## src/rtl/aes_text_out_unloader.sv

```systemverilog
// Captures the 128-bit cipher result on done and streams it out
// as WORD_W-bit words, most-significant word first, over valid/ready.
module aes_text_out_unloader #(
    parameter int BLOCK_W = 128,
    parameter int WORD_W  = 32
) (
    input  logic               clk,
    input  logic               rst,
    input  logic               done,
    input  logic [BLOCK_W-1:0] text_out,
    output logic [WORD_W-1:0]  out_data,
    output logic               out_valid,
    input  logic               out_ready,
    output logic               out_last,
    output logic               busy,
    output logic               overrun,
    input  logic               ovr_clr
);

    localparam int NWORDS = BLOCK_W / WORD_W;
    localparam int CW     = (NWORDS > 1) ? $clog2(NWORDS) : 1;
    localparam logic [CW-1:0] LAST = CW'(NWORDS - 1);

    typedef enum logic {
        IDLE = 1'b0,
        SEND = 1'b1
    } state_e;

    state_e                          state_q, state_d;
    logic   [CW-1:0]                 cnt_q, cnt_d;
    logic   [BLOCK_W-1:0]            hold_q, hold_d;
    logic                            ovr_q, ovr_d;
    logic   [NWORDS-1:0][WORD_W-1:0] words;
    logic                            sending;
    logic                            is_last;
    logic                            hs;

    // Packed view: highest index is the most-significant word (word 0).
    assign words   = hold_q;
    assign sending = (state_q == SEND);
    assign is_last = (cnt_q == LAST);
    assign hs      = sending && out_ready;

    always_comb begin
        state_d = state_q;
        cnt_d   = cnt_q;
        hold_d  = hold_q;
        ovr_d   = ovr_q;
        if (ovr_clr) begin
            ovr_d = 1'b0;
        end
        unique case (state_q)
            IDLE: begin
                if (done) begin
                    hold_d  = text_out;
                    cnt_d   = '0;
                    state_d = SEND;
                end
            end
            SEND: begin
                if (hs && is_last) begin
                    cnt_d = '0;
                    // A done coinciding with the final handshake chains
                    // straight into the next block without a bubble.
                    if (done) begin
                        hold_d = text_out;
                    end else begin
                        state_d = IDLE;
                    end
                end else begin
                    if (hs) begin
                        cnt_d = cnt_q + CW'(1);
                    end
                    if (done) begin
                        ovr_d = 1'b1;
                    end
                end
            end
            default: begin
                state_d = IDLE;
                cnt_d   = '0;
            end
        endcase
    end

    always_ff @(posedge clk or negedge rst) begin
        if (!rst) begin
            state_q <= IDLE;
            cnt_q   <= '0;
            hold_q  <= '0;
            ovr_q   <= 1'b0;
        end else begin
            state_q <= state_d;
            cnt_q   <= cnt_d;
            hold_q  <= hold_d;
            ovr_q   <= ovr_d;
        end
    end

    assign out_valid = sending;
    assign busy      = sending;
    assign out_last  = sending && is_last;
    assign out_data  = sending ? words[LAST - cnt_q] : '0;
    assign overrun   = ovr_q;

endmodule

```

## config.mk

```make
export PLATFORM = asap7
export DESIGN_NAME = aes_text_out_unloader
export DESIGN_NICKNAME = d
export VERILOG_FILES = /design/src/rtl/aes_text_out_unloader.sv
export SDC_FILE = /design/constraint.sdc
export NUM_CORES = 1
export LEC_CHECK = 0
export BUFFER_PORTS_ARGS = -buffer_cell BUFx2_ASAP7_75t_R
export CAP_MARGIN = 10
export CORE_AREA = 2 2 16.3 16.5
export CORNER = TC
export DETAILED_ROUTE_END_ITERATION = 8
export DIE_AREA = 0 0 18.3 18.5
export PLACE_DENSITY = 0.85
export SYNTH_ARGS = -nofsm -noshare
export SYNTH_HDL_FRONTEND = slang
export SYNTH_SLANG_ARGS = --single-unit
```

## constraint.sdc

```tcl
# times in ps, capacitances in fF
create_clock -name clk -period 615 [get_ports clk]
set_input_delay 61.5 -clock clk [delete_from_list [all_inputs] [get_ports clk]]
set_output_delay 61.5 -clock clk [all_outputs]
set_load 1 [all_outputs]
```

* After elaboration in Yosys (flattened, before gate mapping) *
Cells that the tools add are included.

word-level totals
  input port bits = 133
  output and inout bits = 36
  register bits = 132
  word-level logic and storage cells = 33

operators by class
  reduce and logical (&&, ||, !) cells = 4
  $add $sub $neg = 2
  multiplexer cells = 17
  magnitude comparators = 1
  equality and inequality tests = 4
  bitwise logic cells = 1

operator list
  cell                                                                           count
  128-bit 2-to-1 mux                                                             2
  128-bit case mux with 2 select lines                                           1
  32-bit binary-select mux with 2-bit select                                     1
  32-bit 2-to-1 mux                                                              2
  1-bit 2-to-1 mux                                                               6
  2-bit 2-to-1 mux                                                               3
  2-bit case mux with 2 select lines                                             1
  1-bit logical AND                                                              3
  2-bit by 3-bit less-than comparator with 1-bit output (second input constant)  1
  3-bit by 1-bit != test with 1-bit output (second input constant)               1
  2-bit by 1-bit adder with 2-bit output (second input constant)                 1
  2-bit equality test (second input constant)                                    1
  2-bit by 1-bit != test with 1-bit output (second input constant)               1
  2-bit != test (second input constant)                                          1
  1-bit case mux with 2 select lines                                             1
  2-bit AND reduction                                                            1
  2-bit subtractor (first input constant)                                        1
  1-bit inverter                                                                 1

* Depth between registers and ports, before layout *
Gate-level depths: netlist of run 1.

  depth after elaboration = 4
  gate-level depth with buffers = 6
  gate-level depth less buffers = 3

* Worst setup path before layout of run 1 *
OpenSTA, ideal clock, no wires.

  kind = register to output
  from = register cnt_q[1]
  to = output port out_data[10]
  cell stages (with the launch flop) = 5
  slack = 353.2 ps
  buffers on the path = 1
  required time = 553.5 ps
  arrival = 200.3 ps
  cell sequence = DFFASRHQNx1 -> INVx1 -> BUFx2 -> OA211x2 -> OA21x2

between the ends
  word-level cells in the longest chain between the ends = 4

ends and longest elaborated chain
  what                                        line  text
  from (decl)                                 30    logic [CW-1:0] cnt_q, cnt_d;
  from (signal assigned)                      94    cnt_q <= cnt_d;
  2-bit subtractor                            103   assign out_data = sending ? words[LAST - cnt_q] : '0;
  32-bit binary-select mux with 2-bit select  103
  32-bit 2-to-1 mux (not written as such)     103
  32-bit 2-to-1 mux                           103
  to (decl)                                   11    output logic [WORD_W-1:0] out_data,

Every way passes these cells. The select of a mux whose other input is x is not followed.

* Final worst setup path of run 1 *
  from = register cnt_q[1]
  to = output port out_data[0]

The elaborated chain is that of the path after synthesis.

==> summary.md, run 1 <==
| Metric | Value |
|---|---|
| Tot Pwr | 0.00162 W |
| Status | finished, final reports clean |
| Slew @ Worst Pin | roughly 290 ps |
| H-tree depth | 4 |
| DR WL M3 | 1550 um |
| # resized after CTS | 0 |
| First-pass GRT wire length | between 4000 and 5000 um |
| CP Capture Type | output pin |
| Die W | 18.3 um |
| WL M4 | 550 um |
| Antenna-violating nets left | 0 |
| CP Cell Sequence | BUFx3, INVx1, OA211x2, OA21x2, BUFx2 |
| CP arrival | 423 ps |
| Critical path peak fanout | 34 |
| Rel. slew slack | 10.5% |
| Critical Path Source Type | register |
| Max rail drop VDD | between 5000 and 6000 uV |
| Number of global-route vias before repair | 8888 |
| Max cap viols | 0 |
| Starting Density | 59.1% |
| CTS Buf Count | 17 |
| Aggregate routed wire length | 3060 um |
| Clk slew on worst S/H paths | 15 ps |
| Remaining global-route overflow | 0 |
| Worst path required time | 554 ps |
| Simple-gate share of the synthesized area | 5.20% |
| Detailed placement HPWL | 2000 um |
| Gr usage total | 10.7% |
| Wl on M2 | 812 um |
| Area grow syn2layout | 22.6% |
| Cell taking the most area after synthesis | DFFASRHQNx1 |
| Largest net degree at the start of global routing | between 100 and 150 |
| Row cnt | 53 |
| Setup_tns | 0 ps |
| Worst-Skew Late Latency | 83 ps |
| I/O pin count | 169 |
| Total number of vias | 9936 |
| XOR/XNOR Fraction of Synth Area | 0.134% |
| CP max stage delay | ~90 ps |
| Register-to-Register Path Depth | 4 |
| Crit Path Category | reg -> out |
| Iter 0 DRT Violations | just over 600 |
| Cell Area, Synth | 120 um^2 |
| Share of cells above drive strength 1 | a little over a third |
| Largest family of logic cells by synthesized area | compound AO/OA/AOI/OAI gates |
| Synth unique cells | 21 |
| RSZ-0062 raised after global routing | no |
| Synthesis Warnings | 1 |
| Adder-Cell Fraction of Synth Area | 0% |
| Setup slack, reg-to-reg | approximately 260 ps |
| Final Hold Fails | 0 |
| I/O Buffers | 168 |
| Reg-to-Reg Start | busy$_DFF_PN0_ |
| N_diodes | 0 |
| FF+latch count, synth | about 130 |
| Top cells by area, synth | DFFASRHQNx1 42%, AO221x1 16%, OAI21x1 12% |
| Die ar. | ~340 um^2 |
| Post-synthesis sequential area ratio | a little over two fifths |
| Die Y-Extent | 18.5 um |
| Nets@finish | 1351 |
| Worst Hold Class | in -> async |
| Syn Inst Count | 856 |
| Clk sink count | 132 |
| Routed len/inst | around 2.3 um |
| TritonRoute pass-1 iters | 5 |
| Final count of pins violating max slew | 0 |
| DRC violations left | 0 |
| Root Driver | BUFx4 |
| Period Utilization, post-route | 78.7% |
| Core box area | 203 um^2 |
| Top-area cell type share of the netlist area | 41.7% |
| Fmax | around 2100 MHz |
| Clock Tree Buf Depth | 2 |
| Fin Clk Skew | slightly below 5 ps |
| Setup violators final | 0 |
| Syn avg cell area | about 0.14 um^2 |
| LEAKAGE | 90.8 nW |
| P per Cell Area | 11000 mW/mm^2 |
| Vias/cell | 7.43 |
| Placer Congestion | about 0.6 |
| Compound-Gate Fraction of Synth Area | 37.4% |
| CTS tree | done |
| Reg2Reg Capture Point | hold_q[50]$_DFFE_PN0P_ |
| Final critical-path required period | 484 ps |
| Slowest-stage cell, CP | INVx1 |
worst max-delay path, delay by kind of cell (launching register included):
kind | cells | cell delay, ps
buffers and inverters | 3 | 159
AOI/OAI and AO/OA | 2 | 108
DFF | 1 | 66
report_power, final:
| part | internal, W | total [W] | switching, W |
|---|---|---|---|
| Sequential | 0.000435 | 0.000516 | 0.0000807 |
| Combinational | 0.000405 | 0.000828 | 0.000424 |
| Clock | 0.000171 | 0.000272 | 0.000101 |
| Total | 0.00101 | 0.00162 | 0.000606 |
cells in the final DEF (no fill, tap or decap):
| cell type | synthesis | routed |
|---|---|---|
| DFFASRHQNx1 | 132 | 132 |
| AO32x1 | 2 | 2 |
| AND3x1 | 1 | 1 |
| OA211x2 | 64 | 64 |
| NOR2x2 | 1 | 1 |
| BUFx4 | 0 | 2 |
| OAI21x1 | 126 | 126 |
| XNOR2x2 | 1 | 1 |
| INVx3 | 0 | 1 |
| INVx1 | 198 | 198 |
| BUFx3 | 14 | 9 |
| AOI22x1 | 1 | 1 |
| AND2x4 | 1 | 1 |
| BUFx10 | 0 | 21 |
| AO221x1 | 128 | 128 |
| OA21x2 | 34 | 34 |
| NAND2x1 | 65 | 65 |
| AO21x1 | 3 | 3 |
| BUFx6f | 25 | 3 |
| AND2x2 | 2 | 2 |
| BUFx2 | 51 | 298 |
| INVx4 | 0 | 2 |
| INVx5 | 0 | 1 |
| BUFx8 | 0 | 3 |
| TIEHIx1 | 1 | 132 |
per-stage QoR:
stage | instances | instance area, um^2 | utilization (%) | setup WS (ps) | hold slack, ps
final | 1337 | 147 | 72.4 | 131 | 6.25
after global routing | 1337 | 147 | 72.4 | 121 | 7.75
after CTS | 1336 | 147 | 72.4 | 139 | 0.192
after detailed placement | 1176 | 132 | 65.1 | 225 | 68.7
after global placement | 1176 | 132 | 65.1 | 227 | 68.0
after floorplan | 987 | 126 | - | 353 | 40.3
metal layers:
metal  share of wire [%]  global-route usage (%)  up-vias
M2                    27                    22.2     5040
M3                    51                    22.4     1217
M5                   4.6                    3.69        2
M4                    18                    4.07      115
M7                 0.098                       0        -
M1                     -                       -     3560
M6                     0                       0        2
area by class of cell:
| type | instances | area [um^2] |
|---|---|---|
| tie | 132 | 5.77 |
| inverter | 198 | 8.66 |
| timing repair buffer | 308 | 22.8 |
| sequential | 132 | 50.0 |
| clock inverter | 4 | 0.350 |
| fill | 997 | 56.0 |
| clock buffer | 28 | 5.13 |
| tap | 106 | 3.09 |
| multi-input combinational | 429 | 51.3 |
worst max path at each step:
stage                    startpoint                endpoint  depth (start not counted)
5_1_grt        cnt_q[1]$_DFFE_PN0P_            out_data[20]                          5
2_1_floorplan  cnt_q[1]$_DFFE_PN0P_            out_data[10]                          4
3_3_place_gp                   done  hold_q[81]$_DFFE_PN0P_                          5
4_1_cts        cnt_q[1]$_DFFE_PN0P_             out_data[9]                          5
6_report       cnt_q[1]$_DFFE_PN0P_             out_data[0]                          5
3_5_place_dp                   done  hold_q[49]$_DFFE_PN0P_                          5
Yosys cell counts:
library cell,instances
TIEHIx1,1
BUFx4f,1
OA211x2,64
AND2x4,1
AND2x2,2
OAI21x1,126
DFFASRHQNx1,132
OA21x2,34
AO32x1,2
AND3x1,1
BUFx6f,25
AO21x1,3
BUFx3,14
XNOR2x2,1
NOR2x2,1
BUFx2,51
BUFx12f,5
NAND2x1,65
AO221x1,128
INVx1,198
AOI22x1,1
what timing repair did:
action                                  4_1_cts  5_1_grt
hold buffers                                128        1
endpoints found under the setup margin        0        0
setup buffers                                 0        0
hold endpoints to repair                    128        1
state kept, by name, indices dropped and copies added (netlist names):
name / flops
overrun: 1
busy: 1
cnt_q: 2
hold_q: 128
kinds of logic after synthesis:
group / Yosys count
compound gates: 358
flops: 132
simple gates: 70
xor+xnor: 1
other cells: 1
buf+inv: 294
Note: power is estimated with default switching activity, not from simulation.
==> inputs of run 2 (changes only) <==
- CORE_AREA: 2 2 16.3 16.5 -> 2 2 16.7 16.9
- DIE_AREA: 0 0 18.3 18.5 -> 0 0 18.7 18.9
- PLACE_DENSITY: 0.85 -> 0.81
- clock period: 615 -> 485 ps (I/O delays scaled with it)
==> run 2 against run 1 <==
Compared with the run above: the flow now finishes with violations (negative hold slack); clock power rose by 23%; clock-buffer cell count fell by 6; sequential share of layout area down 1.9 points; combinational power grew 29%; global-route usage is 0.44 points higher; wire length up 10%; non-clock buffer count is 122 higher; final area rose by 6.0%; total power is 28% higher; first-iteration DRC count increased by 15%; clock skew rose by 0.19 ps; sequential power grew 29%; largest cell class unchanged; largest power group unchanged.
==> summary.md, run 2 (synthesis results as in run 1) <==
| Metric | Value |
|---|---|
| Design Area, Final | 156 um^2 (+6.0%) |
| Status | finished with violations |
| I/O Buffers | 168 (unchanged) |
| Max rail drop VDD | 6150 uV (+9.9%) |
| DR WL M3 | 1690 um (+9.5%) |
| Die Y-Extent | 18.9 um (+2.2%) |
| Routed len/inst | 2.30 um (+0.74%) |
| Setup violators final | 0 (unchanged) |
| Top Family by Delay on Critical Path | flip-flops |
| Setup slack, reg-to-reg | 133 ps (-128 ps) |
| RSZ-0062 raised after global routing | no |
| CP max stage delay | 114 ps (+24 ps) |
| Final Hold Fails | 2 (+2) |
| Rel. slew slack | 16.8% (+6.4 points) |
| Placer Congestion | 0.603 (+2.6%) |
| Remaining global-route overflow | 0 (unchanged) |
| Area grow syn2layout | 29.9% |
| Post-place setup slack | 91.6 ps (-134 ps) |
| Slew @ Worst Pin | 266 ps (-20.3 ps) |
| LEAKAGE | 99.0 nW (+9.0%) |
| Clk sink count | 132 (unchanged) |
| Worst-Skew Late Latency | 84 ps (about the same) |
| Register-to-Register Path Depth | 4 (unchanged) |
| Max FFs per register | 128 (unchanged) |
| P per Cell Area | 13300 mW/mm^2 (+21%) |
| Crit Path Category | reg -> out |
| Vias/cell | 7.34 (-1.2%) |
| Tot Pwr | 0.00207 W (+28%) |
| Reg2Reg Capture Point | hold_q[104]$_DFFE_PN0P_ |
| Root Driver | BUFx4 |
| Gr usage total | 11.2% (+0.44 points) |
| Worst Hold Class | in -> async |
| Final count of pins violating max slew | 0 (unchanged) |
| Commonest non-fill, non-tap cell in the layout | BUFx2 |
| Reg-to-Reg Start | cnt_q[1]$_DFFE_PN0P_ |
| Critical Path Source Type | register |
| Period Utilization, post-route | 91.8% |
| CTS tree | done |
| N_diodes | 0 (unchanged) |
| Wl on M2 | 880 um (+8.4%) |
| Die ar. | 353 um^2 (+4.4%) |
| Top reg by flops | hold_q |
| Dpl cell area | 133 um^2 (+0.25%) |
| Commonest non-fill, non-tap cells in the layout | 416 x BUFx2, 197 x INVx1, 132 x DFFASRHQNx1, 132 x TIEHIx1, 128 x AO221x1 |
| First-pass GRT wire length | 5110 um (+7.6%) |
| Detailed placement HPWL | 2120 um (+5.6%) |
| Largest regs | hold_q x128, cnt_q x2 |
| Worst path required time | 437 ps (-117 ps) |
| Fmax | 2250 MHz |
| Core box area | 213 um^2 (+5.0%) |
| Nets@finish | 1473 (+9.0%) |
| Critical path peak fanout | 34 (unchanged) |
| Iter 0 DRT Violations | 706 (+15%) |
| Slowest-stage cell, CP | DFFASRHQNx1 |
| CTS Buf Count | 17 (unchanged) |
| H-tree depth | 4 (unchanged) |
| Die W | 18.7 um (+2.2%) |
| Fin Hold WS | -1.51 ps (-7.76 ps) |
| Aggregate routed wire length | 3360 um (+10%) |
| Setup_tns | 0 ps (unchanged) |
| Fin Clk Skew | 5.14 ps (+0.186 ps) |
| Clk slew on worst S/H paths | 16 ps (about the same) |
| Violated checks | negative hold slack |
| CP arrival | 397 ps (-26 ps) |
| TritonRoute pass-1 iters | 6 (+1) |
| Total number of vias | 10.7k (+8.0%) |
| Setup slack after layout | 39.8 ps (-91.2 ps) |
| Max cap viols | 0 (unchanged) |
| Largest net degree at the start of global routing | 133 (+0.76%) |
| Row cnt | 54 (+1.9%) |
| DRC violations left | 0 (unchanged) |
| Buf+Inv Stages, Crit Path | 2 (-1) |
| CP Capture Type | output pin |
| Clock Tree Buf Depth | 2 (unchanged) |
| WL M4 | 633 um (+15%) |
| Number of global-route vias before repair | 9448 (+6.3%) |
| I/O pin count | 169 (unchanged) |
| Final critical-path required period | approximately 450 ps |
| Starting Density | 56.3% (-2.8 points) |
| Share of cells above drive strength 1 | 41.8% (+5.8 points) |
| CP Cell Sequence | INVx2, OA211x2, OA21x2, BUFx2 |
| Antenna-violating nets left | 0 (unchanged) |
-- run 2: cell types whose count changed in the layout (fill, tap and decap cells not counted), moves of 2 or more --
| cell | before | now |
|---|---|---|
| BUFx6f | 3 | 5 |
| BUFx8 | 3 | 1 |
| INVx3 | 1 | 6 |
| BUFx2 | 298 | 416 |
-- run 2: how the worst max path moves through the flow --
stage                         start      endpoint  slack [ps]  depth (start not counted)
3_3_place_gp   cnt_q[1]$_DFFE_PN0P_  out_data[14]          97                          4
4_1_cts        cnt_q[1]$_DFFE_PN0P_   out_data[9]         0.5                          4
6_report       cnt_q[1]$_DFFE_PN0P_  out_data[23]          40                          4
3_5_place_dp   cnt_q[1]$_DFFE_PN0P_  out_data[21]          92                          4
5_1_grt        cnt_q[1]$_DFFE_PN0P_  out_data[13]          24                          4
2_1_floorplan  cnt_q[1]$_DFFE_PN0P_  out_data[10]         236                          4
-- run 2: cell type report --
class                      instances  area, um^2
timing repair buffer             430        31.9
sequential                       132        50.0
tap                              108        3.15
clock buffer                      22        4.36
fill                            1085        57.4
multi-input combinational        429        51.3
tie                              132        5.77
inverter                         198        8.68
clock inverter                    10       0.816
-- run 2: report_power, final --
part           leakage, nW  switching, W  internal, W
clock                 7.42      0.000140     0.000194
sequential            22.8      0.000113     0.000551
combinational         68.8      0.000549     0.000525
total                 99.0      0.000802      0.00127
-- run 2: routing by layer --
metal | GRT usage [%] | vias up | part of all wire [%]
M7 | 0 | - | 0
M3 | 22.5 | 1331 | 50
M4 | 4.35 | 134 | 19
M1 | - | 3804 | -
M2 | 24.3 | 5460 | 26
M5 | 3.56 | 2 | 4.6
M6 | 0 | 0 | 0
-- run 2: stage by stage --
stage,cells,utilization (%)
CTS,1446,72.6
finish,1461,73.1
global placement,1180,62.2
detailed placement,1180,62.2
floorplan,987,-
global route,1461,73.1
-- run 2: what timing repair did --
item                       in CTS  in global routing
hold buffers                  234                 15
setup endpoints to repair       0                 32
gates resized for setup         0                  1
setup buffers                   0                  0
hold endpoints to repair      129                 20
==> inputs of run 3 (changes only) <==
- REMOVE_ABC_BUFFERS: unset -> 1
==> run 3 against run 2 <==
Compared with the run above: the run now ends clean; clock-buffer cell count fell by 3; critical endpoint is now out_last; via count fell by 4.0%; core utilization fell by 0.52 points; critical path depth rose by 1; worst setup slack improved by 34 ps; largest power group unchanged; critical path type unchanged.
==> summary.md, run 3 (synthesis results as in run 1) <==
| Metric | Value |
|---|---|
| Status | finished, final reports clean |
| Tot Pwr | 0.00200 W (-3.3%) |
| Top reg by flops | hold_q |
| Post-place setup slack | 159 ps (+67.5 ps) |
| CTS Buf Count | 17 (unchanged) |
| Largest regs | hold_q x128, cnt_q x2 |
| Iter 0 DRT Violations | 658 (-6.8%) |
| P per Cell Area | 12900 mW/mm^2 (-2.6%) |
| Commonest non-fill, non-tap cells in the layout | 402 x BUFx2, 197 x INVx1, 132 x DFFASRHQNx1, 132 x TIEHIx1, 128 x AO221x1 |
| H-tree depth | 4 (unchanged) |
| CP arrival | 362 ps (-34 ps) |
| Fin Clk Skew | 4.42 ps (-0.719 ps) |
| Slew @ Worst Pin | 234 ps (-31.7 ps) |
| Max cap viols | 0 (unchanged) |
| Slowest-stage cell, CP | DFFASRHQNx1 |
| Placer Congestion | 0.553 (-8.3%) |
| Gr usage total | 9.94% (-1.2 points) |
| Number of global-route vias before repair | 9164 (-3.0%) |
| Worst Hold Class | in -> reg |
| Antenna-violating nets left | 0 (unchanged) |
| Max rail drop VDD | 4760 uV (-23%) |
| Share of cells above drive strength 1 | 41.2% (-0.61 points) |
| Commonest non-fill, non-tap cell in the layout | BUFx2 |
| Max FFs per register | 128 (unchanged) |
| First-pass GRT wire length | 4650 um (-9.1%) |
| I/O pin count | 169 (unchanged) |
| Clock Tree Buf Depth | 2 (unchanged) |
| CP Cell Sequence | BUFx3, NOR2x2, BUFx6f, AND2x2, BUFx2 |
| Final Hold Fails | 0 (-2) |
| Period Utilization, post-route | 84.7% (-7.1 points) |
| Fin Hold WS | 2.72 ps (+4.23 ps) |
| Layout Utilization | 72.6% (-0.52 points) |
| Fmax | 2430 MHz (+8.4%) |
| Setup slack after layout | 74.2 ps (+34.4 ps) |
| Final count of pins violating max slew | 0 (unchanged) |
| Worst path required time | 437 ps (about the same) |
| CTS tree | done |
| Clk slew on worst S/H paths | 15 ps (about the same) |
| Critical path peak fanout | 130 (+280%) |
| Crit Path Category | reg -> out |
| CP max stage delay | 59 ps (-55 ps) |
| Worst-Skew Late Latency | 82 ps (-2 ps) |
| Reg-to-Reg Start | cnt_q[1]$_DFFE_PN0P_ |
| Setup violators final | 0 (unchanged) |
| Wl on M2 | 838 um (-4.8%) |
| Root Driver | BUFx4 |
| TritonRoute pass-1 iters | 5 (-1) |
| Core box area | 213 um^2 (unchanged) |
| Final critical-path required period | 411 ps (-34.4 ps) |
| Detailed placement HPWL | 1650 um (-22%) |
| Row cnt | 54 (unchanged) |
| DR WL M3 | 1490 um (-12%) |
| Largest net degree at the start of global routing | 131 (-1.5%) |
| Rel. slew slack | 26.7% (+9.9 points) |
| Clk sink count | 132 (unchanged) |
| Vias/cell | 7.12 (-3.1%) |
| I/O Buffers | 168 (unchanged) |
| N_diodes | 0 (unchanged) |
| DRC violations left | 0 (unchanged) |
| Aggregate routed wire length | 3010 um (-10%) |
| CP startpoint | cnt_q[1]$_DFFE_PN0P_ |
| WL M4 | 542 um (-14%) |
| Total number of vias | 10.3k (-4.0%) |
| Routed len/inst | 2.08 um (-9.6%) |
| Nets@finish | 1459 (-0.95%) |
| Starting Density | 56.3% (unchanged) |
| Area grow syn2layout | 29.0% |
| RSZ-0062 raised after global routing | no |
| Critical Path Source Type | register |
| Die Y-Extent | 18.9 um (unchanged) |
| Die W | 18.7 um (unchanged) |
| Die ar. | 353 um^2 (unchanged) |
| Worst Hold Launch | text_out[92] |
| LEAKAGE | 97.7 nW (-1.2%) |
| Remaining global-route overflow | 0 (unchanged) |
| CP Capture Type | output pin |
## run 3: critical path, delay by kind of cell (launching register included)
family / cells / cell delay (ps)
buffers and inverters: 3 / 131
and+or+nand+nor: 2 / 74
DFF: 1 / 59
## run 3: through the flow
stage	area (um^2)	setup TNS, ps	cells
after global routing	155	0	1447
final	155	0	1447
after CTS	153	0	1426
after global placement	133	0	1179
after floorplan	116	-143491	891
after detailed placement	133	0	1179
## run 3: routing by layer
metal  global-route usage [%]  part of all wire, %  vias to the layer above
M7                          0                    0                        -
M6                          0                    0                        0
M5                       3.03                  4.7                        2
M4                       3.26                   18                      143
M3                       20.1                   49                     1165
M2                       22.2                   28                     5214
M1                          -                    -                     3776
## run 3: power by group
group	internal (W)	switching [W]	total, W
sequential	0.000551	0.0000991	0.000650
combinational	0.000521	0.000515	0.00104
clock	0.000174	0.000145	0.000319
## run 3: final timing paths
check                      slack [ps]  depth (start not counted)                       to
setup / recovery                   74                          5                 out_last
hold / removal                      3                          4   hold_q[92]$_DFFE_PN0P_
setup reg to reg                  152                          5   hold_q[95]$_DFFE_PN0P_
hold reg to reg                    72                          2   hold_q[10]$_DFFE_PN0P_
max in group asynchronous         328                          4  hold_q[111]$_DFFE_PN0P_
min in group asynchronous          12                          3   hold_q[51]$_DFFE_PN0P_
## run 3: timing repair
action,4_1_cts,5_1_grt
resized for setup,0,0
hold buffers,215,21
hold endpoints to repair,142,21
setup buffers,0,0
## run 3: cell type report
| class | count | area, um^2 |
|---|---|---|
| clock buffer | 19 | 3.75 |
| clock inverter | 13 | 1.22 |
| fill | 1079 | 58.5 |
| inverter | 198 | 8.68 |
| multi-input combinational | 429 | 51.3 |
| sequential | 132 | 50.0 |
| tap | 108 | 3.15 |
| tie | 132 | 5.77 |
| timing repair buffer | 416 | 31.0 |
